==> src/rtl/reg_file_rename_if.sv <==
// Issue/commit/rollback inputs and dual source-operand lookup bundle of reg_file_rename.
// The master drives requests and observes lookups; the slave is the register file.
interface reg_file_rename_if #(
  parameter int unsigned RegPosW = 5,
  parameter int unsigned RobPosW = 4
);
  logic               rdy;
  logic               rollback;
  logic               issue;
  logic [RegPosW-1:0] issue_rd;
  logic [RobPosW-1:0] issue_rob_pos;
  logic               reg_write;
  logic [RegPosW-1:0] reg_rd;
  logic [31:0]        reg_val;
  logic [RobPosW-1:0] commit_rob_pos;
  logic [RegPosW-1:0] rs1;
  logic [RegPosW-1:0] rs2;
  logic               rs1_busy;
  logic [RobPosW-1:0] rs1_tag;
  logic [31:0]        rs1_val;
  logic               rs2_busy;
  logic [RobPosW-1:0] rs2_tag;
  logic [31:0]        rs2_val;

  modport master (
    output rdy, rollback, issue, issue_rd, issue_rob_pos,
    output reg_write, reg_rd, reg_val, commit_rob_pos, rs1, rs2,
    input  rs1_busy, rs1_tag, rs1_val, rs2_busy, rs2_tag, rs2_val
  );

  modport slave (
    input  rdy, rollback, issue, issue_rd, issue_rob_pos,
    input  reg_write, reg_rd, reg_val, commit_rob_pos, rs1, rs2,
    output rs1_busy, rs1_tag, rs1_val, rs2_busy, rs2_tag, rs2_val
  );
endinterface

==> src/rtl/reg_file_rename.sv <==
// Architectural register file with per-register rename tags, fed by the ROB commit stream.
// Define REGFILE_COMMIT_BYPASS_EN to forward a same-cycle commit onto the source lookups.
module reg_file_rename #(
  parameter int unsigned RegNum  = 32,
  parameter int unsigned RegPosW = 5,
  parameter int unsigned RobPosW = 4
) (
  input  logic                  clk_i,
  input  logic                  rst_ni,
  reg_file_rename_if.slave      bus
);

  typedef struct packed {
    logic               busy;
    logic [RobPosW-1:0] tag;
    logic [31:0]        val;
  } rd_t;

  logic [31:0]        val_q  [RegNum];
  logic [RobPosW-1:0] tag_q  [RegNum];
  logic [RegNum-1:0]  busy_q;

  // x0 is only ever touched by reset, so it stays zero and never busy.
  always_ff @(posedge clk_i or negedge rst_ni) begin
    if (!rst_ni) begin
      busy_q <= '0;
      for (int unsigned i = 0; i < RegNum; i++) begin
        val_q[i] <= '0;
        tag_q[i] <= '0;
      end
    end else if (bus.rdy) begin
      for (int unsigned i = 1; i < RegNum; i++) begin
        if (bus.reg_write && bus.reg_rd == RegPosW'(i)) begin
          val_q[i] <= bus.reg_val;
        end
        if (bus.rollback) begin
          busy_q[i] <= 1'b0;
        end else if (bus.issue && bus.issue_rd == RegPosW'(i)) begin
          busy_q[i] <= 1'b1;
          tag_q[i]  <= bus.issue_rob_pos;
        end else if (bus.reg_write && bus.reg_rd == RegPosW'(i) &&
                     tag_q[i] == bus.commit_rob_pos) begin
          busy_q[i] <= 1'b0;
        end
      end
    end
  end

  function automatic rd_t lookup(input logic [RegPosW-1:0] idx);
    rd_t r;
    r.busy = busy_q[idx];
    r.tag  = tag_q[idx];
    r.val  = val_q[idx];
    return r;
  endfunction

  rd_t rs1_r;
  rd_t rs2_r;

  always_comb begin
    rs1_r = lookup(bus.rs1);
    rs2_r = lookup(bus.rs2);
`ifdef REGFILE_COMMIT_BYPASS_EN
    if (bus.reg_write && bus.reg_rd == bus.rs1) begin
      rs1_r.val = bus.reg_val;
      if (rs1_r.busy && rs1_r.tag == bus.commit_rob_pos) rs1_r.busy = 1'b0;
    end
    if (bus.reg_write && bus.reg_rd == bus.rs2) begin
      rs2_r.val = bus.reg_val;
      if (rs2_r.busy && rs2_r.tag == bus.commit_rob_pos) rs2_r.busy = 1'b0;
    end
`endif
    if (!rst_ni || bus.rs1 == '0) rs1_r = '0;
    if (!rst_ni || bus.rs2 == '0) rs2_r = '0;
  end

  assign bus.rs1_busy = rs1_r.busy;
  assign bus.rs1_tag  = rs1_r.tag;
  assign bus.rs1_val  = rs1_r.val;
  assign bus.rs2_busy = rs2_r.busy;
  assign bus.rs2_tag  = rs2_r.tag;
  assign bus.rs2_val  = rs2_r.val;

endmodule

==> src/flat_wrapper.sv <==
// flat-port wrapper written by rule: the top's interface ports become plain ports
module reg_file_rename_flat 
#(
  parameter int unsigned RegNum  = 32,
  parameter int unsigned RegPosW = 5,
  parameter int unsigned RobPosW = 4
)
  (clk_i, rst_ni, bus_rdy, bus_rollback, bus_issue, bus_issue_rd, bus_issue_rob_pos, bus_reg_write, bus_reg_rd, bus_reg_val, bus_commit_rob_pos, bus_rs1, bus_rs2, bus_rs1_busy, bus_rs1_tag, bus_rs1_val, bus_rs2_busy, bus_rs2_tag, bus_rs2_val);
  reg_file_rename_if #(.RegPosW(RegPosW), .RobPosW(RobPosW)) bus_i ();
  input  logic clk_i;
  input  logic rst_ni;
  input wire logic [$bits(bus_i.rdy)-1:0] bus_rdy;
  input wire logic [$bits(bus_i.rollback)-1:0] bus_rollback;
  input wire logic [$bits(bus_i.issue)-1:0] bus_issue;
  input wire logic [$bits(bus_i.issue_rd)-1:0] bus_issue_rd;
  input wire logic [$bits(bus_i.issue_rob_pos)-1:0] bus_issue_rob_pos;
  input wire logic [$bits(bus_i.reg_write)-1:0] bus_reg_write;
  input wire logic [$bits(bus_i.reg_rd)-1:0] bus_reg_rd;
  input wire logic [$bits(bus_i.reg_val)-1:0] bus_reg_val;
  input wire logic [$bits(bus_i.commit_rob_pos)-1:0] bus_commit_rob_pos;
  input wire logic [$bits(bus_i.rs1)-1:0] bus_rs1;
  input wire logic [$bits(bus_i.rs2)-1:0] bus_rs2;
  output wire logic [$bits(bus_i.rs1_busy)-1:0] bus_rs1_busy;
  output wire logic [$bits(bus_i.rs1_tag)-1:0] bus_rs1_tag;
  output wire logic [$bits(bus_i.rs1_val)-1:0] bus_rs1_val;
  output wire logic [$bits(bus_i.rs2_busy)-1:0] bus_rs2_busy;
  output wire logic [$bits(bus_i.rs2_tag)-1:0] bus_rs2_tag;
  output wire logic [$bits(bus_i.rs2_val)-1:0] bus_rs2_val;
  assign bus_i.rdy = bus_rdy;
  assign bus_i.rollback = bus_rollback;
  assign bus_i.issue = bus_issue;
  assign bus_i.issue_rd = bus_issue_rd;
  assign bus_i.issue_rob_pos = bus_issue_rob_pos;
  assign bus_i.reg_write = bus_reg_write;
  assign bus_i.reg_rd = bus_reg_rd;
  assign bus_i.reg_val = bus_reg_val;
  assign bus_i.commit_rob_pos = bus_commit_rob_pos;
  assign bus_i.rs1 = bus_rs1;
  assign bus_i.rs2 = bus_rs2;
  assign bus_rs1_busy = bus_i.rs1_busy;
  assign bus_rs1_tag = bus_i.rs1_tag;
  assign bus_rs1_val = bus_i.rs1_val;
  assign bus_rs2_busy = bus_i.rs2_busy;
  assign bus_rs2_tag = bus_i.rs2_tag;
  assign bus_rs2_val = bus_i.rs2_val;
  reg_file_rename #(.RegNum(RegNum), .RegPosW(RegPosW), .RobPosW(RobPosW)) u_core (.clk_i(clk_i), .rst_ni(rst_ni), .bus(bus_i));
endmodule
==> config.mk <==
export PLATFORM = asap7
export DESIGN_NAME = reg_file_rename_flat
export DESIGN_NICKNAME = d
export VERILOG_FILES = /design/src/rtl/reg_file_rename_if.sv /design/src/rtl/reg_file_rename.sv /design/src/flat_wrapper.sv
export SDC_FILE = /design/constraint.sdc
export NUM_CORES = 2
export LEC_CHECK = 0
export ABC_CLOCK_PERIOD_IN_PS = 380
export BUFFER_PORTS_ARGS = -buffer_cell BUFx4_ASAP7_75t_R
export CORE_MARGIN = 2
export CORE_UTILIZATION = 45
export CORNER = TC
export DETAILED_ROUTE_END_ITERATION = 8
export GPL_TIMING_DRIVEN = 0
export PLACE_DENSITY = 0.65
export SYNTH_ARGS = -nofsm -noshare
export SYNTH_HDL_FRONTEND = slang
export SYNTH_SLANG_ARGS = --single-unit
==> constraint.sdc <==
# times in ps, capacitances in fF
create_clock -name clk_i -period 380 [get_ports clk_i]
set_input_delay 38 -clock clk_i [delete_from_list [all_inputs] [get_ports clk_i]]
set_output_delay 38 -clock clk_i [all_outputs]
set_load 5 [all_outputs]
=== After elaboration in Yosys (flattened, before gate mapping) ===
Index checks and enable logic that the tools add are counted.

* Add/sub/neg operators: 0
* Multipliers: 0
* Div/mod/pow operators: 0
* $lt $le $gt $ge: 4
* Eq/ne operators: 93
* Shift-type cells: 0
* Multiplexer cells: 111
* Bitwise operators: 3
* Reduce and logical (&&, ||, !) cells: 222

{| class="wikitable"
|+ Operator list
! kind !! count
|-
| $bmux 32 s5 || 2
|-
| $eq 5x5->1 const B || 32
|-
| $mux 32 || 4
|-
| $eq 4x4->1 || 31
|-
| $reduce_and 2->1 || 62
|-
| $mux 1 || 95
|-
| $logic_and 1x1->1 || 93
|-
| $reduce_and 3->1 || 31
|-
| $reduce_bool 3->1 || 31
|-
| $eq 5x4->1 const B || 16
|-
| $mux 37 || 2
|-
| $bmux 4 s5 || 2
|-
| $eq 5x3->1 const B || 8
|-
| $eq 5x2->1 const B || 4
|-
| $mux 4 || 4
|-
| $ge 6x6->1 const B || 2
|-
| $lt 5x6->1 const B || 2
|-
| $not 5->6 || 2
|-
| $bmux 1 s5 || 2
|-
| $eq 5x1->1 const B || 2
|-
| $logic_not 5->1 || 2
|-
| $logic_or 1x1->1 || 2
|-
| $logic_not 1->1 || 1
|-
| $not 1->1 || 1
|}

* Register bits after elaboration: 1147
* Bits in latches: 0
* RAM bits: 0
* Memory bits (read-only): 0
* Input port bits: 66
* Output and inout port bits: 74
* Logic and storage cells: 526
* Memories kept: 0

=== Logic depth before layout (Yosys ltp) ===
* Word-level depth: 6
* Depth in mapped cells: 10
* Gate-level depth less buffers: 6

=== Worst setup path after synthesis ===
OpenSTA, ideal clock, no wires.

* Kind: input port to output port
* Start point: in bus_rs1[2]
* End point: out bus_rs1_val[20]
* Arrival: 269.5 ps
* Required time: 342.0 ps
* Setup slack: 72.5 ps
* Stages on the path: 8
* Buffers on the path: 2
* Cells stage by stage: BUFx3 INVx2 AND2x4 BUFx2 AOI22x1 OA211x2 OR3x1 OA211x2

* Cells in the longest elaborated chain, start to end: 5
* Elaborated cells between the ends (all ways): 7
* Those cells by class: 4 x mux; 1 x bitwise; 2 x reduce/logical

{| class="wikitable"
|+ Ends and longest elaborated chain
! element !! RTL line !! RTL
|-
| from (decl) || flat_wrapper.sv:21 || <nowiki>input wire logic [$bits(bus_i.rs1)-1:0] bus_rs1;</nowiki>
|-
| $not 5->6 (not written as such) || reg_file_rename.sv:53 || <nowiki>r.val = val_q[idx];</nowiki>
|-
| $bmux 32 s5 || reg_file_rename.sv:53 ||
|-
| $mux 32 (not written as such) (2 in series) || reg_file_rename.sv:53 ||
|-
| $mux 37 * || reg_file_rename.sv:73 || <nowiki>if (!rst_ni || bus.rs1 == '0) rs1_r = '0;</nowiki>
|-
| to (decl) || flat_wrapper.sv:25 || <nowiki>output wire logic [$bits(bus_i.rs1_val)-1:0] bus_rs1_val;</nowiki>
|}

Every way passes the cells marked *; elsewhere a longest branch is shown, timed or not. The select of a mux whose other input is x is not followed.

=== Worst setup path after layout ===
* Start point: in bus_rs1[1]
* End point: out bus_rs1_val[7]

The elaborated chain is that of the path after synthesis.

==> results.py <==
metrics = {
    "outcome": {
        "failed_checks": "slew limit, setup timing",
        "status": "complete, but fails checks",
    },
    "power": {
        "vdd.ir_drop.worst_mv": 9.701,
        "power.density_cell_area_nw_per_um2": 10130,
        "leakage_nw": 921.4,
    },
    "yosys": {
        "synthDominantCellAreaShare_pct": 40.37,
        "synthMostInstantiatedCell": "AO21x1",
        "post_synthesis_area_per_instance_sq_um": 0.1323,
        "ys_dominant_reg_cell": "DFFASRHQNx1",
        "synth_seq_cells": 1147,
        "netlist-cell-type-count": 40,
        "synth.cell_area_sq_um": 1077,
        "synth_largest_area_cell": "DFFASRHQNx1",
        "synth_commonest_cells": "AO21x1 (1,810), DFFASRHQNx1 (1,147), NOR2x1 (1,042), AND2x2 (719), BUFx2 (632)",
        "synth.yosys.warnings": 1,
        "post_synth_inst_count": 8142,
        "synth.yosys.seq_area_share_pct": 40.37,
        "synthTopCellsByArea": "DFFASRHQNx1 (40%), AO21x1 (15%), NOR2x1 (8.5%), OA211x2 (6.4%), AND2x2 (5.8%)",
        "postSynth.asyncResetShare_pct": 100.0,
    },
    "worst_hold_path": {
        "worstHoldEndpoint": "u_core.tag_q[81]$_DFFE_PN0P_",
        "hold_start": "bus_issue_rob_pos[1]",
        "min_delay_path_depth": 4,
        "hold_class": "input port to flop",
    },
    "routing": {
        "vias": 104700,
        "route.detailed.drc": 0,
        "detailedRoute.firstIterationViolations": 4031,
        "routed_wl_mm": 56.49,
        "detailedRoute.firstPassIterationCount": 8,
        "antenna_left": 0,
        "drt-vias-per-instance": 10.13,
        "post_drt_wl_per_cell_microns": 5.462,
    },
    "clock_tree": {
        "cts-htree-levels": 3,
        "ctsRootBufferMaster": "BUFx16f",
        "clock_tree_from_tritoncts": "done",
        "clkLatencyLatePin_ps": 108,
        "clk_transition_reported_paths_ps": 16,
        "clock-sinks": 1147,
        "cts_made_buffers": 69,
        "clockBufferDepth": 3,
    },
    "place": {
        "place_congestion": 0.8045,
        "dpl-instance-area_sq_um": 1158,
        "placement.io_buffers": 128,
        "hpwl_mm": 42.00,
    },
    "floorplanning": {
        "ios": 140,
        "rows": 180,
        "vertical_die_dimension_microns": 52.92,
        "core-area_sq_um": 2372,
        "initial_utilization_pct": 45.40,
        "fp.dieW_microns": 52.92,
        "total_die_area_sq_um": 2801,
    },
    "global_route": {
        "grt_pass1_wl_mm": 70.73,
        "number_of_global_route_vias_before_repair": 81570,
        "globalRoute.totalOverflow": 0,
        "globalRouteTotalUtil_pct": 22.96,
        "grt_max_degree": 123,
    },
    "setup_path": {
        "element_type_at_the_critical_path_start": "input port",
        "timing.reg2reg.setup_slack_ps": 92,
        "critical_path_arrival_ps": 436,
        "cp_data_required_time_ps": 342,
        "end_kind": "output pin",
        "worstPathMaxFanout": 10,
        "critical_path.reg2reg.startpoint": "u_core.tag_q[7]$_DFFE_PN0P_",
        "critical_setup_path_class": "input port to output pin",
        "ff2ff_path_depth": 7,
        "worstReg2RegEnd": "u_core.busy_q[30]$_DFFE_PN0P_",
    },
    "timing": {
        "timing_worst_slew_pin_value_ps": 350.6,
        "timing.max_slew.rel_slack_pct": -9.562,
        "finalHoldViolCount": 0,
        "worst_clock_skew_ps": 9.852,
        "setup_viol": 74,
        "report.final.slew_viol_count": 92,
        "hold-worst-slack_ps": 13.38,
        "setup_slack_ps": -93.85,
        "rsz0062_at_grt": "yes",
        "max_freq_mhz": 2110,
        "post-route-min-period_ps": 473.9,
        "timing.final.crit_share_pct": 124.7,
    },
    "finish": {
        "count_of_filler_cells_inserted_in_the_layout": 12440,
        "diodes": 0,
        "drive_above_1_share_pct": 31.02,
        "finish.instance_area_sq_um": 1233,
        "area_growth_pct": 14.48,
        "num-nets-final": 9905,
    },
    "run": {
        "max_cap_check_violation_count": 0,
    },
}
[critical path: stages]
cell and delay (ps):
BUFx6f 17, INVx3 31, AND2x2 52, BUFx4f 47
BUFx4f 41, AOI22x1 17, AND3x1 30, OR3x2 51
OA211x2 53, BUFx6f 21
[per-layer routing]
metal	routed length [microns]	track usage [%]	vias to the layer above
M6	825	0.7441	53
M3	23740	41.52	14570
M2	13220	40.45	55210
M7	65	0.08271	-
M1	-	-	30030
M4	12000	17.18	4160
M5	6641	15.35	710
[timing repair]
| item | in CTS | in global routing |
|---|---|---|
| hold endpoints to repair | 533 | 0 |
| setup buffers | 192 | 48 |
| pin swaps | 229 | 102 |
| gates cloned | 3 | 4 |
| endpoints found under the setup margin | 74 | 74 |
| hold buffers | 92 | 0 |
[kinds of logic (layout without fill, tap and decap cells)]
family	after synthesis	in the layout	synth area share [%]
AO/OA/AOI/OAI	2909	2909	27.59
AND/OR/NAND/NOR	2756	2757	22.55
buffers and inverters	1205	1807	7.642
flip-flops	1147	1147	40.37
XOR/XNOR	124	124	1.847
other	1	1147	0.004061
[through the flow]
step | util, % | std cells | total power, W | setup TNS [ps] | setup WS, ps
6_report | 51.97 | 10340 | 0.01249 | -5226 | -93.85
5_1_grt | 51.97 | 10340 | 0.01257 | -4573 | -79.30
4_1_cts | 51.67 | 10290 | 0.01218 | -4881 | -82.15
2_1_floorplan | - | 9288 | 0.007572 | 0 | 72.54
3_5_place_dp | 48.82 | 9878 | 0.008539 | -6983 | -115.3
3_3_place_gp | 48.61 | 9867 | 0.008584 | -999388 | -1422
[where the power goes]
group,switching [W],internal [W],leakage (nW)
sequential,0.000805,0.00406,216
combinational,0.00205,0.00205,647
clock,0.00146,0.00205,58.6
total,0.00432,0.00816,921
[state kept, by name, indices dropped and copies added, names as in the netlist]
name	cells
u_core.busy_q	31
u_core.tag_q	124
u_core.val_q	992
[worst max-delay path by stage]
stage,start,to,slack (ps),depth (start not counted)
2_1_floorplan,bus_rs1[2],bus_rs1_val[20],73,8
3_3_place_gp,rst_ni,bus_rs2_val[30],-1422,5
3_5_place_dp,rst_ni,bus_rs1_tag[1],-115,7
4_1_cts,u_core.val_q[414]$_DFFE_PN0P_,bus_rs2_val[30],-82,6
5_1_grt,u_core.val_q[140]$_DFFE_PN0P_,bus_rs1_val[12],-79,7
6_report,bus_rs1[1],bus_rs1_val[7],-94,10
[layout make-up]
type	instances	area [sq um]	area share, %
Buffer	810	65.51	5.313
Clock buffer	93	34.04	2.761
Clock inverter	30	3.893	0.3157
Inverter	395	17.54	1.423
Multi-Input combinational cell	5790	561.4	45.53
Sequential cell	1147	434.8	35.26
Tap cell	451	13.15	1.067
Tie cell	1147	50.17	4.069
Timing Repair Buffer	479	52.47	4.256
[cell usage in the layout (no fill, tap or decap), types with 17 or more instances in the layout]
master       Yosys  routed
AND3x1         180     158
BUFx4            0      53
BUFx4f          16      25
INVx1          389     381
XNOR2x2         44      44
TIEHIx1          1    1147
BUFx3          130     377
OR5x1           19      19
BUFx24           0      76
NAND2x1        499     498
AND4x1          31      31
AO222x2         25      25
OA21x2          51      51
XOR2x2          80      80
OR2x2           40      40
OR3x1          203     187
AO32x1          17      17
NOR2x1        1042    1042
BUFx6f          23     106
BUFx2          632     700
DFFASRHQNx1   1147    1147
AND2x2         719     719
OAI21x1        112     112
AOI22x1        214     214
AO21x1        1810    1800
OA22x2          20      20
OA211x2        593     593
(Power assumes the default switching activity.)
